## config.mk

```make
export PLATFORM = asap7
export DESIGN_NAME = svd_rotation_angles_pipe
export DESIGN_NICKNAME = d
export VERILOG_FILES = /design/src/rtl/svd_pkg.sv /design/src/rtl/svd_msb_encode.sv /design/src/rtl/svd_rotation_angles_pipe.sv
export SDC_FILE = /design/constraint.sdc
export NUM_CORES = 1
export LEC_CHECK = 0
export BUFFER_PORTS_ARGS = -buffer_cell BUFx2_ASAP7_75t_R
export CAP_MARGIN = 40
export CORE_MARGIN = 3
export CORE_UTILIZATION = 40
export CORNER = WC
export CTS_BUF_LIST = BUFx4_ASAP7_75t_R
export DETAILED_ROUTE_END_ITERATION = 8
export HOLD_SLACK_MARGIN = 10.0
export PLACE_DENSITY = 0.59
export SLEW_MARGIN = 40
export SYNTH_ARGS = -nofsm -noshare
export SYNTH_HDL_FRONTEND = slang
export SYNTH_SLANG_ARGS = --single-unit
```

## constraint.sdc

```tcl
# times in ps, capacitances in fF
create_clock -name clk -period 860 [get_ports clk]
set_clock_uncertainty 20 [all_clocks]
set_input_delay 86 -clock clk [delete_from_list [all_inputs] [get_ports clk]]
set_output_delay 86 -clock clk [all_outputs]
set_load 5 [all_outputs]
```

## src/rtl/svd_pkg.sv

```systemverilog
// +------------------------------------------------------------------+
// | svd_pkg : shared types and widths for the ERFHSVD rotation path  |
// | rev 1.0                                                          |
// +------------------------------------------------------------------+
`default_nettype none

package svd_pkg;

  localparam int WORD_LENGTH = 16;
  localparam int TAG_LENGTH  = 8;

  // Signed width able to hold the difference of two bit indices.
  function automatic int exp_w(input int width);
    return $clog2(width) + 1;
  endfunction

  typedef struct packed {
    logic signed [WORD_LENGTH-1:0] a;
    logic signed [WORD_LENGTH-1:0] b;
    logic signed [WORD_LENGTH-1:0] c;
    logic signed [WORD_LENGTH-1:0] d;
    logic [TAG_LENGTH-1:0]         tag;
  } rot_in_t;

  typedef struct packed {
    logic [WORD_LENGTH-1:0]                  n1;
    logic [WORD_LENGTH-1:0]                  d1;
    logic [WORD_LENGTH-1:0]                  n2;
    logic [WORD_LENGTH-1:0]                  d2;
    logic signed [exp_w(WORD_LENGTH)-1:0]    k1;
    logic signed [exp_w(WORD_LENGTH)-1:0]    k2;
    logic                                    sx1;
    logic                                    sx2;
    logic [3:0]                              nz;
    logic                                    ovf;
    logic [TAG_LENGTH-1:0]                   tag;
  } rot_out_t;

endpackage

`default_nettype wire

```

## src/rtl/svd_msb_encode.sv

```systemverilog
// +------------------------------------------------------------------+
// | svd_msb_encode : highest-set-bit index plus zero flag (comb.)    |
// | rev 1.0                                                          |
// +------------------------------------------------------------------+
`default_nettype none

module svd_msb_encode #(
  parameter int WIDTH = 16,
  localparam int IDX_W = (WIDTH > 1) ? $clog2(WIDTH) : 1
) (
  input  logic [WIDTH-1:0] x,
  output logic [IDX_W-1:0] idx,
  output logic             zero
);

  // Ascending scan: the last set bit seen wins, giving the highest index.
  always_comb begin
    idx = '0;
    for (int i = 0; i < WIDTH; i++) begin
      if (x[i]) idx = IDX_W'(i);
    end
  end

  assign zero = (x == '0);

endmodule

`default_nettype wire

```

## src/rtl/svd_rotation_angles_pipe.sv

```systemverilog
// +------------------------------------------------------------------+
// | svd_rotation_angles_pipe : 3-stage 2x2 rotation-angle front end  |
// | SVD_ROT_SAT_EN: saturate oversize magnitudes (default wraps)     |
// | rev 1.0                                                          |
// +------------------------------------------------------------------+
`default_nettype none

module svd_rotation_angles_pipe
  import svd_pkg::*;
#(
  parameter int WIDTH = WORD_LENGTH,
  parameter int TAG_W = TAG_LENGTH,
  localparam int EXP_W = exp_w(WIDTH)
) (
  input  logic                    clk,
  input  logic                    rst,
  input  logic                    in_valid,
  output logic                    in_ready,
  input  logic signed [WIDTH-1:0] a,
  input  logic signed [WIDTH-1:0] b,
  input  logic signed [WIDTH-1:0] c,
  input  logic signed [WIDTH-1:0] d,
  input  logic [TAG_W-1:0]        in_tag,
  output logic                    out_valid,
  input  logic                    out_ready,
  output logic [WIDTH-1:0]        n1,
  output logic [WIDTH-1:0]        d1,
  output logic [WIDTH-1:0]        n2,
  output logic [WIDTH-1:0]        d2,
  output logic signed [EXP_W-1:0] k1,
  output logic signed [EXP_W-1:0] k2,
  output logic                    sx1,
  output logic                    sx2,
  output logic [3:0]              nz_flags,
  output logic                    ovf,
  output logic [TAG_W-1:0]        out_tag
);

  localparam int IDX_W = EXP_W - 1;

  logic v1, v2, v3;
  logic ld1, ld2, ld3;

  assign ld3       = !v3 || out_ready;
  assign ld2       = !v2 || ld3;
  assign ld1       = !v1 || ld2;
  assign in_ready  = ld1;
  assign out_valid = v3;

  // Stage 1: sums in WIDTH+1 bits cannot overflow.
  logic [WIDTH:0]   s1_cpb, s1_dma, s1_cmb, s1_dpa;
  logic [TAG_W-1:0] s1_tag;
  logic [WIDTH:0]   ea, eb, ec, ed;

  assign ea = {a[WIDTH-1], a};
  assign eb = {b[WIDTH-1], b};
  assign ec = {c[WIDTH-1], c};
  assign ed = {d[WIDTH-1], d};

  always_ff @(posedge clk) begin
    if (rst) begin
      v1     <= 1'b0;
      s1_cpb <= '0;
      s1_dma <= '0;
      s1_cmb <= '0;
      s1_dpa <= '0;
      s1_tag <= '0;
    end else if (ld1) begin
      v1 <= in_valid;
      if (in_valid) begin
        s1_cpb <= ec + eb;
        s1_dma <= ed - ea;
        s1_cmb <= ec - eb;
        s1_dpa <= ed + ea;
        s1_tag <= in_tag;
      end
    end
  end

  // Stage 2: magnitude, doubling for D, then reduction to WIDTH bits.
  function automatic logic [WIDTH:0] mag(input logic [WIDTH:0] v);
    return v[WIDTH] ? (~v + 1'b1) : v;
  endfunction

  // Returns {overflow, reduced value}.
  function automatic logic [WIDTH:0] reduce(input logic [WIDTH+1:0] v);
    logic o;
    o = |v[WIDTH+1:WIDTH];
`ifdef SVD_ROT_SAT_EN
    return {o, o ? {WIDTH{1'b1}} : v[WIDTH-1:0]};
`else
    return {o, v[WIDTH-1:0]};
`endif
  endfunction

  logic [WIDTH:0] r_n1, r_d1, r_n2, r_d2;

  assign r_n1 = reduce({1'b0, mag(s1_cpb)});
  assign r_d1 = reduce({mag(s1_dma), 1'b0});
  assign r_n2 = reduce({1'b0, mag(s1_cmb)});
  assign r_d2 = reduce({mag(s1_dpa), 1'b0});

  logic [WIDTH-1:0] s2_n1, s2_d1, s2_n2, s2_d2;
  logic             s2_sn1, s2_sd1, s2_sn2, s2_sd2;
  logic [3:0]       s2_ovf;
  logic [TAG_W-1:0] s2_tag;

  always_ff @(posedge clk) begin
    if (rst) begin
      v2     <= 1'b0;
      s2_n1  <= '0;
      s2_d1  <= '0;
      s2_n2  <= '0;
      s2_d2  <= '0;
      s2_sn1 <= 1'b0;
      s2_sd1 <= 1'b0;
      s2_sn2 <= 1'b0;
      s2_sd2 <= 1'b0;
      s2_ovf <= '0;
      s2_tag <= '0;
    end else if (ld2) begin
      v2 <= v1;
      if (v1) begin
        s2_n1  <= r_n1[WIDTH-1:0];
        s2_d1  <= r_d1[WIDTH-1:0];
        s2_n2  <= r_n2[WIDTH-1:0];
        s2_d2  <= r_d2[WIDTH-1:0];
        s2_sn1 <= s1_cpb[WIDTH];
        s2_sd1 <= s1_dma[WIDTH];
        s2_sn2 <= s1_cmb[WIDTH];
        s2_sd2 <= s1_dpa[WIDTH];
        s2_ovf <= {r_n1[WIDTH], r_d1[WIDTH], r_n2[WIDTH], r_d2[WIDTH]};
        s2_tag <= s2_tag_next(s1_tag);
      end
    end
  end

  function automatic logic [TAG_W-1:0] s2_tag_next(input logic [TAG_W-1:0] t);
    return t;
  endfunction

  // Stage 3: exponent differences on the reduced values.
  logic [IDX_W-1:0] m_n1, m_d1, m_n2, m_d2;
  logic             z_n1, z_d1, z_n2, z_d2;

  svd_msb_encode #(.WIDTH(WIDTH)) u_msb_n1 (.x(s2_n1), .idx(m_n1), .zero(z_n1));
  svd_msb_encode #(.WIDTH(WIDTH)) u_msb_d1 (.x(s2_d1), .idx(m_d1), .zero(z_d1));
  svd_msb_encode #(.WIDTH(WIDTH)) u_msb_n2 (.x(s2_n2), .idx(m_n2), .zero(z_n2));
  svd_msb_encode #(.WIDTH(WIDTH)) u_msb_d2 (.x(s2_d2), .idx(m_d2), .zero(z_d2));

  always_ff @(posedge clk) begin
    if (rst) begin
      v3       <= 1'b0;
      n1       <= '0;
      d1       <= '0;
      n2       <= '0;
      d2       <= '0;
      k1       <= '0;
      k2       <= '0;
      sx1      <= 1'b0;
      sx2      <= 1'b0;
      nz_flags <= '0;
      ovf      <= 1'b0;
      out_tag  <= '0;
    end else if (ld3) begin
      v3 <= v2;
      if (v2) begin
        n1       <= s2_n1;
        d1       <= s2_d1;
        n2       <= s2_n2;
        d2       <= s2_d2;
        k1       <= {1'b0, m_d1} - {1'b0, m_n1};
        k2       <= {1'b0, m_d2} - {1'b0, m_n2};
        sx1      <= s2_sd1 ^ s2_sn1;
        sx2      <= s2_sd2 ^ s2_sn2;
        nz_flags <= {z_n1, z_d1, z_n2, z_d2};
        ovf      <= |s2_ovf;
        out_tag  <= s2_tag;
      end
    end
  end

endmodule

`default_nettype wire
```

==> metrics.yaml, run 1 <==
ys_types: 46
fin_setup_tns_ps: 0
cts_sinks: 238
syn_area_per_cell_um2: 0.1220
grt_overflow_total: 0
layout-drive-gt1-share_pct: 45.29
power_density_nw_per_um2: 3120
cp_common_cell: "FAx1"
synth_cells: 1813
crit_required_ps: 958
cts_buffers: 43
postLayoutCoreUtil_pct: 41.99
yosysWarnings: 1
fmax_ghz: 1.418
rsz0062_at_grt: "no"
finalHoldViolCount: 0
yosysSeqAreaShare_pct: 31.38
final_cell_mix: "DFFHQNx1 (237), OA211x2 (214), BUFx2 (211)"
cp-end-kind: "flip-flop"
io_buffers: 164
place_area_um2: 217.5
avgViaCountPerCell: 7.390
fin_cells: 1976
fillerInstances: 2717
dieWidth_um: 29.51
critPathKind: "input pin to flip-flop"
row_count: 86
slew_violations: 0
pin_count: 167
p_leak_nw: 2644
finalPower_uw: 713.0
crit_arrival_ps: 803
first_global_vias: 12942
critPathMaxStageDelay_ps: 76
dpl.hpwl_mm: 3.723
hold_class: "input pin to flip-flop"
worstPathCellList: "BUFx2 > BUFx2 > INVx1 > FAx1 > INVx1 > FAx1 > MAJx2 > OA221x2 > OR3x1 > AOI22x1 > OA21x2 > MAJx2 > MAJx2 > FAx1 > INVx1 > FAx1 > FAx1 > INVx1 > OA211x2"
postCtsSetupRepairBufs: 0
synthFlopType: "DFFHQNx1"
drt-initial-drc-count: 389
path_max_fanout: 4
tightestPinTransition_ps: 181.6
gp_congestion: 0.5549
syn_area_um2: 221.1
peakVddDrop_v: 0.0006927
clk_path_buf_depth: 3
worst_setup_path_start_kind: "input pin"
dr_wl_m4_um: 465
grt.total_usage_pct: 6.463
hp-start: "d[10]"
setup-violations-final: 0
routed.top_layer: "M5"
dieHeight_um: 29.51
clk_latency_ps: 143
cts-root-buf: "BUFx4"
initial_core_util_pct: 40.64
pre_cts_slack_ps: 21.48
fin_hold_ws_ps: 22.46
fin_area_um2: 228.5
ant_nets: 0
antennaDiodeCount: 0
cp_slowest_cell: "FAx1"
wl_m2_mm: 2.199
drc: 0
grt_pass1_wl_mm: 7.242
final_common_cell: "DFFHQNx1"
areaGrowthSynthToFinish_pct: 3.323
num_vias: 14603
fin_crit_sh_pct: 82.03
async_flop_share_pct: 0
clkTransAtPathRegs_ps: 26
r2r-start: "s2_n1[4]"
cap_violations: 0
dr.pass1.iters: 4
max_slew_margin_pct: 43.25
cts_repair_resize_count: 0
place_inst: 1863
layout.nets: 1874
die-area_um2: 871.0
cts_tree: "done"
crit_start: "a[1]"
wl_m3_mm: 2.010
outcome: "finished clean"
grt_max_degree: 83
routedWlPerCell_um: 2.447
wirelength_mm: 4.836
core_um2: 544.2
fin_ws_ps: 154.6
final.min_clock_period_ps: 705.4
ys_ff_latch: 238
clock_tree.htree_level_count: 2
-- worst paths after layout --
kind / to / slack (ps) / depth (start not counted)
worst max register to register: k1[3] / 220 / 9
worst max-delay path: s1_dpa[15] / 155 / 19
worst min-delay path: s1_dpa[12] / 22 / 4
worst min register to register: ovf / 70 / 1
-- registers in the layout (all words and copies together), names as in the netlist, 4 cells and up --
signal and count:
s2_d2 14, s1_tag 8, n1 16, nz_flags 4, out_tag 8, k1 5
d2 14, s1_dma 17, s2_d1 15, s2_n2 15, s2_tag 8, n2 15
s1_cpb 17, s2_ovf 4, d1 15, s1_dpa 16, k2 5, s2_n1 16
s1_cmb 16
-- where the power goes --
part	leakage, nW	internal [mW]	switching [mW]	total (mW)
registers	650	0.283	0.0209	0.305
logic	1880	0.113	0.0967	0.212
clock network	110	0.106	0.0907	0.196
total	2640	0.502	0.208	0.713
-- timing repair --
action | in CTS | in global routing
hold buffers | 32 | 8
setup endpoints to repair | 0 | 0
endpoints found under the hold margin | 23 | 16
-- layer usage --
layer,vias to the layer above,global-route usage [%]
M1,5828,-
M2,8070,16.16
M3,575,11.11
M4,130,2.837
M5,0,1.598
M6,0,0
M7,-,0
-- layout make-up --
| type | count | area [um2] | area share [%] |
|---|---|---|---|
| multi-input combinational | 1062 | 119.6 | 52.33 |
| sequential | 238 | 69.42 | 30.38 |
| clock inverter | 4 | 0.2333 | 0.1021 |
| tie | 2 | 0.08748 | 0.03828 |
| tap | 172 | 5.016 | 2.195 |
| inverter | 202 | 8.879 | 3.886 |
| clock buffer | 65 | 6.634 | 2.903 |
| timing repair buffer | 231 | 18.66 | 8.167 |
-- worst max-delay path, delay by kind of cell --
kind | cells | cell delay [ps]
AND/OR/NAND/NOR | 1 | 27
AO/OA/AOI/OAI | 4 | 142
buffers and inverters | 6 | 150
adder cells (fa/ha/maj) | 8 | 396
-- logic make-up (layout without fill, tap and decap cells) --
| logic type | after synthesis | after routing | synth area share, % |
|---|---|---|---|
| fa+ha+maj | 58 | 58 | 4.035 |
| compound gates | 455 | 455 | 23.83 |
| buf+inv | 512 | 502 | 14.53 |
| other cells | 1 | 2 | 0.01978 |
| simple gates | 435 | 435 | 17.89 |
| flops | 238 | 238 | 31.38 |
| xor+xnor | 114 | 114 | 8.307 |
-- synthesized netlist by cell type, types with 4 or more instances --
| cell | instances | share of area [%] |
|---|---|---|
| AND5x1 | 6 | 0.32 |
| XOR2x2 | 59 | 4.3 |
| OAI21x1 | 34 | 1.8 |
| AO22x1 | 10 | 0.59 |
| OR2x2 | 28 | 1.1 |
| FAx1 | 18 | 1.7 |
| MAJx2 | 40 | 2.4 |
| NOR2x1 | 35 | 1.4 |
| AND4x1 | 30 | 1.4 |
| OA22x2 | 8 | 0.53 |
| AOI211x1 | 6 | 0.47 |
| AOI21x1 | 16 | 0.84 |
| AND3x1 | 35 | 1.4 |
| XNOR2x1 | 4 | 0.32 |
| BUFx6f | 5 | 0.33 |
| DFFHQNx1 | 238 | 31 |
| OR3x1 | 68 | 2.7 |
| BUFx2 | 288 | 9.5 |
| XNOR2x2 | 49 | 3.6 |
| INVx1 | 202 | 4.0 |
| OA31x2 | 8 | 0.79 |
| OA21x2 | 37 | 1.7 |
| NAND2x1 | 167 | 6.6 |
| AO32x1 | 11 | 0.58 |
| BUFx3 | 14 | 0.55 |
| AND2x2 | 55 | 2.2 |
| AO211x2 | 5 | 0.53 |
| OA211x2 | 214 | 11 |
| AO21x1 | 92 | 3.6 |
No activity file was read; power rests on OpenSTA's default activity.
==> run 2: changes to the inputs <==
--- a/config.mk
+++ b/config.mk
@@ -5,6 +5,7 @@
 export SDC_FILE = /design/constraint.sdc
 export NUM_CORES = 1
 export LEC_CHECK = 0
+export ABC_AREA = 1
 export BUFFER_PORTS_ARGS = -buffer_cell BUFx2_ASAP7_75t_R
 export CAP_MARGIN = 40
 export CORE_MARGIN = 3
==> constraint.sdc (replaced) <==
# times in ps, capacitances in fF
create_clock -name clk -period 695 [get_ports clk]
set_clock_uncertainty 20 [all_clocks]
set_input_delay 69.5 -clock clk [delete_from_list [all_inputs] [get_ports clk]]
set_output_delay 69.5 -clock clk [all_outputs]
set_load 5 [all_outputs]
==> metrics.yaml, run 2 <==
cts-root-buf: "BUFx4"  # unchanged
critPathKind: "input pin to flip-flop"  # unchanged
wirelength_mm: 4.524  # was 4.836 mm
dieWidth_um: 28.76  # was 29.51 um
num_vias: 14257  # was 14603
layout-drive-gt1-share_pct: 44.93  # was 45.29%
ant_nets: 0  # unchanged
clk_latency_ps: 140  # was 143 ps
antennaDiodeCount: 0  # unchanged
first_global_vias: 12975  # was 12942
finalHoldViolCount: 0  # unchanged
cap_violations: 0  # unchanged
switching_share_pct: 30.14  # was 29.22%
fmax_ghz: 1.696
clock_tree.htree_level_count: 2  # unchanged
largest_registers: "s1_cpb: 17 flops, s1_dma: 17 flops"  # unchanged
final.min_clock_period_ps: 589.5
async_flop_share_pct: 0  # unchanged
path_max_fanout: 2  # was 4
max_slew_margin_pct: 45.34  # was 43.25%
p_sw_uw: 266.9  # was 208.3 uW
rsz0062_at_grt: "no"  # unchanged
synth_top_cells_by_area: "DFFHQNx1 (33%), OA21x2 (13%), AOI21x1 (8.6%)"  # was DFFHQNx1 (31%), OA211x2 (11%), BUFx2 (9.5%)
layout.nets: 2032  # was 1874
place_area_um2: 220.9  # was 217.5 um2
routedWlPerCell_um: 2.127  # was 2.447 um
hold_buffers: 91  # was 32
p_int_uw: 615.7  # was 502.0 uW
avgViaCountPerCell: 6.703  # was 7.390
final_common_cell: "BUFx2"  # was DFFHQNx1
pin_count: 167  # unchanged
cts_buffers: 43  # unchanged
yosysWarnings: 1  # unchanged
drt-initial-drc-count: 260  # was 389
clk_path_buf_depth: 3  # unchanged
gp_congestion: 0.5435  # was 0.5549
post-synth-top-area-fraction_pct: 33.49  # was 31.38%
dr.pass1.iters: 4  # unchanged
power_frac_comb_pct: 31.2  # was 29.7%
grt_overflow_total: 0  # unchanged
grt_pass1_wl_mm: 6.954  # was 7.242 mm
outcome: "finished clean"  # unchanged
core_um2: 509.5  # was 544.2 um2
multi_input_area_um2: 117.6  # was 119.6 um2
power_density_nw_per_um2: 3750  # was 3120 nW/um2
syn_area_per_cell_um2: 0.1222  # was 0.1220 um2
cp-end-kind: "flip-flop"  # unchanged
cts_repair_resize_count: 0  # unchanged
worst_setup_path_start_kind: "input pin"  # unchanged
syn_area_um2: 207.3  # was 221.1 um2
cts_tree: "done"  # unchanged
place_inst: 1956  # was 1863
p_seq_share_pct: 41.9  # was 42.8%
dieHeight_um: 28.76  # was 29.51 um
fin_area_um2: 236.1  # was 228.5 um2
yosysMostFrequentCell: "INVx1"  # was BUFx2
postCtsSetupRepairBufs: 0  # unchanged
crit_required_ps: 786  # was 958 ps
peakVddDrop_v: 0.001215  # was 0.0006927 V
p_clk_share_pct: 27.0  # was 27.5%
dpl.hpwl_mm: 3.514  # was 3.723 mm
fillerInstances: 2693  # was 2717
fin_cells: 2127  # was 1976
slew_violations: 0  # unchanged
fin_hold_ws_ps: 19.19  # was 22.46 ps
row_count: 83  # was 86
crit_arrival_ps: 681  # was 803 ps
synthFlopType: "DFFHQNx1"  # unchanged
areaGrowthSynthToFinish_pct: 13.92  # was 3.323%
synth_cells: 1696  # was 1813
final_cell_mix: "BUFx2 (281), INVx1 (272), OA21x2 (260)"  # was DFFHQNx1 (237), OA211x2 (214), BUFx2 (211)
initial_core_util_pct: 40.68  # was 40.64%
tightestPinTransition_ps: 174.9  # was 181.6 ps
ys_types: 37  # was 46
setup-violations-final: 0  # unchanged
clkTransAtPathRegs_ps: 25  # was 26 ps
p_leak_nw: 2862  # was 2644 nW
finalPower_uw: 885.4  # was 713.0 uW
synthTopCellsByCount: "INVx1 (277), OA21x2 (260), DFFHQNx1 (238)"  # was BUFx2 (288), DFFHQNx1 (238), OA211x2 (214)
die-area_um2: 827.3  # was 871.0 um2
ys_ff_latch: 238  # unchanged
hold_class: "input pin to flip-flop"  # unchanged
fin_crit_sh_pct: 84.82
io_buffers: 164  # unchanged
regArea_um2: 69.40  # was 69.42 um2
drc: 0  # unchanged
grt.total_usage_pct: 6.428  # was 6.463%
synth_top_area_cell: "DFFHQNx1"  # unchanged
grt_max_degree: 85  # was 83
fin_setup_tns_ps: 0  # unchanged
yosysSeqAreaShare_pct: 33.49  # was 31.38%
cts_sinks: 238  # unchanged
## run 2: cell types whose count changed after synthesis, moves of 15 or more
cell and change:
NOR2x1 +58, INVx1 +75, BUFx2 -189, OA21x2 +223
OR2x2 -15, AND4x1 -23, AOI21x1 +136, MAJx2 -28
OR3x1 -63, NAND2x1 -95, XOR2x2 +26, AO21x1 +37
OAI21x1 +17, OA211x2 -191
## run 2: final timing paths
path | start | end | slack [ps] | cells past startpoint
worst max-delay path | a[1] | s1_dpa[15] | 106 | 19
worst min register to register | s1_tag[2] | s1_tag[2] | 56 | 1
worst min-delay path | in_tag[1] | s1_tag[1] | 19 | 6
worst max register to register | out_valid | s1_tag[4] | 151 | 10
## run 2: critical path, stage by stage
cell     delay (ps)
BUFx2            19
BUFx2            26
INVx1            17
FAx1             33
INVx1            28
FAx1             47
MAJx2            49
AOI21x1          19
NOR2x1           17
OA21x2           37
AOI21x1          19
OAI21x1          26
AOI21x1          22
FAx1             33
INVx1            30
FAx1             53
FAx1             73
AO21x1           42
AOI21x1          19
## run 2: kinds of logic (layout without fill, tap and decap cells)
kind of cell    after synthesis  after routing  share of synthesized area, %
buf+inv                     385            649                         9.750
xor+xnor                    125            125                         9.680
compound gates              618            618                         31.19
fa+ha+maj                    30             30                         2.533
simple gates                299            299                         13.34
flops                       238            238                         33.49
other cells                   1              2                       0.02110
## run 2: per-layer routing
metal	global-route usage (%)	routed length, um
M2	16.55	2119
M3	10.64	1807
M4	2.630	417
M5	1.794	179
M6	0	0
M7	0	0
## run 2: power groups by stage
stage               clock [mW]  sequential (mW)  combinational (mW)
finish                   0.239            0.371               0.276
global route             0.256            0.372               0.291
CTS                      0.244            0.371               0.276
detailed placement           0            0.381               0.267
global placement             0            0.381               0.263
floorplan                    0            0.376               0.229
## run 2: layout make-up
cell class,instances,area share [%]
timing repair buffer,303,10.63
multi-input combinational,1072,49.81
tap,166,2.050
sequential,238,29.39
tie,2,0.03705
clock inverter,5,0.1235
inverter,278,5.236
clock buffer,63,2.723
## run 2: metrics by stage
step	util [%]	setup slack [ps]
2_1_floorplan	-	6.122
3_3_place_gp	42.96	-13.00
3_5_place_dp	43.37	-21.05
4_1_cts	45.99	103.6
5_1_grt	46.34	78.62
6_report	46.34	105.5
==> run 3: changes to the inputs <==
--- a/config.mk
+++ b/config.mk
@@ -14,7 +14,7 @@
 export CTS_BUF_LIST = BUFx4_ASAP7_75t_R
 export DETAILED_ROUTE_END_ITERATION = 8
 export HOLD_SLACK_MARGIN = 10.0
-export PLACE_DENSITY = 0.59
+export PLACE_DENSITY = 0.61
 export SLEW_MARGIN = 40
 export SYNTH_ARGS = -nofsm -noshare
 export SYNTH_HDL_FRONTEND = slang
==> constraint.sdc (replaced) <==
# times in ps, capacitances in fF
create_clock -name clk -period 495 [get_ports clk]
set_clock_uncertainty 20 [all_clocks]
set_input_delay 49.5 -clock clk [delete_from_list [all_inputs] [get_ports clk]]
set_output_delay 49.5 -clock clk [all_outputs]
set_load 5 [all_outputs]
==> metrics.yaml, run 3 (synthesis results as in run 2) <==
clkTransAtPathRegs_ps: 27  # was 25 ps
r2r_setup_slack_ps: -26  # was 151 ps
setup-violations-final: 5  # was 0
grt.total_usage_pct: 6.608  # was 6.428%
worst_setup_path_start_kind: "input pin"  # unchanged
fin_area_um2: 253.3  # was 236.1 um2
reg2reg_depth: 12  # was 10
r2r-start: "s2_d1[4]"  # was out_valid
p_leak_nw: 3091  # was 2862 nW
cp.depth: 18  # was 19
largest_registers: "s1_cpb: 17 flops, s1_dma: 17 flops"  # unchanged
final_common_cell: "BUFx2"  # unchanged
regArea_um2: 69.40  # unchanged
drc: 0  # unchanged
tightestPinTransition_ps: 172.7  # was 174.9 ps
pre_cts_slack_ps: -196.7  # was -21.05 ps
critPathKind: "input pin to flip-flop"  # unchanged
fillerInstances: 2731  # was 2693
crit_arrival_ps: 615  # was 681 ps
fin_crit_sh_pct: 105.2
avgViaCountPerCell: 6.407  # was 6.703
grt_pass1_wl_mm: 7.220  # was 6.954 mm
grt_overflow_total: 0  # unchanged
power_density_nw_per_um2: 5009  # was 3750 nW/um2
dpl.hpwl_mm: 3.654  # was 3.514 mm
clk_latency_ps: 140  # about the same
fin_setup_tns_ps: -104.0  # was 0 ps
hp-start: "a[9]"  # was in_tag[1]
peakVddDrop_v: 0.001707  # was 0.001215 V
dieWidth_um: 28.76  # unchanged
initial_core_util_pct: 40.68  # unchanged
rsz0062_at_grt: "yes"  # was no
ant_nets: 0  # unchanged
antennaDiodeCount: 0  # unchanged
place_area_um2: 235.3  # was 220.9 um2
cap_violations: 0  # unchanged
pin_count: 167  # unchanged
grt_max_degree: 39  # was 85
slew_violations: 0  # unchanged
r2r_end: "k1[3]"  # was s1_tag[4]
areaGrowthSynthToFinish_pct: 22.24  # was 13.92%
cp_top_family: "adder cells"  # unchanged
critPathMaxStageDelay_ps: 75  # was 73 ps
postLayoutCoreUtil_pct: 49.73  # was 46.34%
crit_required_ps: 589  # was 786 ps
worstPathCellList: "BUFx4f > NAND2x2 > FAx1 > INVx1 > FAx1 > MAJx2 > AOI21x1 > NOR2x1 > OA21x2 > AOI21x1 > OAI21x1 > AOI21x1 > FAx1 > INVx1 > FAx1 > FAx1 > AO21x1 > AOI21x1"  # was BUFx2 > BUFx2 > INVx1 > FAx1 > INVx1 > FAx1 > MAJx2 > AOI21x1 > NOR2x1 > OA21x2 > AOI21x1 > OAI21x1 > AOI21x1 > FAx1 > INVx1 > FAx1 > FAx1 > AO21x1 > AOI21x1
layout.nets: 2275  # was 2032
violations: "negative setup slack"
holdPathEnd: "s1_dpa[9]"  # was s1_tag[1]
routedWlPerCell_um: 1.949  # was 2.127 um
clock_tree.htree_level_count: 2  # unchanged
cp_slowest_cell: "FAx1"  # unchanged
dr.pass1.iters: 4  # unchanged
io_buffers: 164  # unchanged
dr_wl_m4_um: 388  # was 417 um
cp_common_cell: "FAx1"  # unchanged
cts_tree: "done"  # unchanged
wl_m2_mm: 2.110  # was 2.119 mm
wl_m3_mm: 1.951  # was 1.807 mm
clk_path_buf_depth: 3  # unchanged
core_um2: 509.5  # unchanged
gp_congestion: 0.5544  # was 0.5435
drt-initial-drc-count: 275  # was 260
cp-end-kind: "flip-flop"  # unchanged
outcome: "finished, violations left"  # was finished clean
die-area_um2: 827.3  # unchanged
fin_ws_ps: -25.93  # was 105.5 ps
finalHoldViolCount: 0  # unchanged
final_cell_mix: "BUFx2 (502), INVx1 (266), OA21x2 (260)"  # was BUFx2 (281), INVx1 (272), OA21x2 (260)
fin_cells: 2371  # was 2127
layout-drive-gt1-share_pct: 51.47  # was 44.93%
cts_sinks: 238  # unchanged
cts-root-buf: "BUFx4"  # unchanged
max_slew_margin_pct: 46.02  # was 45.34%
path_max_fanout: 2  # unchanged
wirelength_mm: 4.621  # was 4.524 mm
row_count: 83  # unchanged
place_inst: 2158  # was 1956
multi_input_area_um2: 117.9  # was 117.6 um2
dieHeight_um: 28.76  # unchanged
cts_buffers: 42  # was 43
worstHoldPathCells: 6  # unchanged
hold_class: "input pin to flip-flop"  # unchanged
critPathBufInv: 3  # was 5
fmax_ghz: 1.920
final.min_clock_period_ps: 520.9
first_global_vias: 14054  # was 12975
num_vias: 15191  # was 14257
==> run 3: cell types whose count changed in the layout (fill, tap and decap cells not counted), moves of 6 or more <==
cell | previous run | this run
BUFx2 | 281 | 502
INVx1 | 272 | 266
BUFx3 | 2 | 19
BUFx16f | 6 | 0
BUFx6f | 5 | 18
BUFx4 | 63 | 54
INVx2 | 7 | 21
==> run 3: worst register-to-register path: cells and delay by family (launching register included) <==
family	cells	stage delay, ps
AO/OA/AOI/OAI	5	157
adder cells (fa/ha/maj)	2	121
flip-flops	1	83
AND/OR/NAND/NOR	3	79
buffers and inverters	2	35
==> run 3: worst max-delay path by stage <==
stage	slack, ps	start	endpoint
floorplan	-158	d[1]	s1_dpa[15]
global placement	-191	d[1]	s1_dpa[15]
detailed placement	-197	d[0]	s1_dpa[15]
CTS	-26	s2_d1[4]	k1[3]
global route	-49	a[1]	s1_dpa[15]
finish	-26	d[0]	s1_dpa[15]
==> run 3: power by group <==
part / total, mW / switching (mW) / internal, mW
clock network: 0.317 / 0.160 / 0.157
logic: 0.437 / 0.205 / 0.230
registers: 0.515 / 0.0248 / 0.490
==> run 3: per-layer routing <==
metal | up-vias | global-route usage (%)
M7 | - | 0
M6 | 0 | 0
M5 | 4 | 1.732
M4 | 135 | 2.394
M3 | 520 | 11.63
M2 | 8146 | 16.58
M1 | 6386 | -
==> run 3: area by class of cell <==
class	count	area share, %
clock buffer	54	2.175
clock inverter	14	0.3223
inverter	278	4.938
multi-input combinational	1072	46.52
sequential	238	27.39
tap	166	1.911
tie	2	0.03453
timing repair buffer	547	16.70
==> run 3: per-stage QoR <==
| step | power (mW) | hold slack, ps |
|---|---|---|
| 5_1_grt | 1.318 | 11.27 |
| 4_1_cts | 1.273 | 10.97 |
| 6_report | 1.269 | 18.54 |
| 3_5_place_dp | 0.9446 | 56.60 |
| 3_3_place_gp | 0.9401 | 55.86 |
| 2_1_floorplan | 0.8499 | 40.66 |
==> run 3: timing repair <==
action / in CTS / in global routing
endpoints found under the setup margin: 7 / 16
cloned: 0 / 0
pin swaps: 22 / 19
endpoints found under the hold margin: 92 / 7
hold buffers: 124 / 6
setup buffers: 6 / 8
resized for setup: 17 / 14
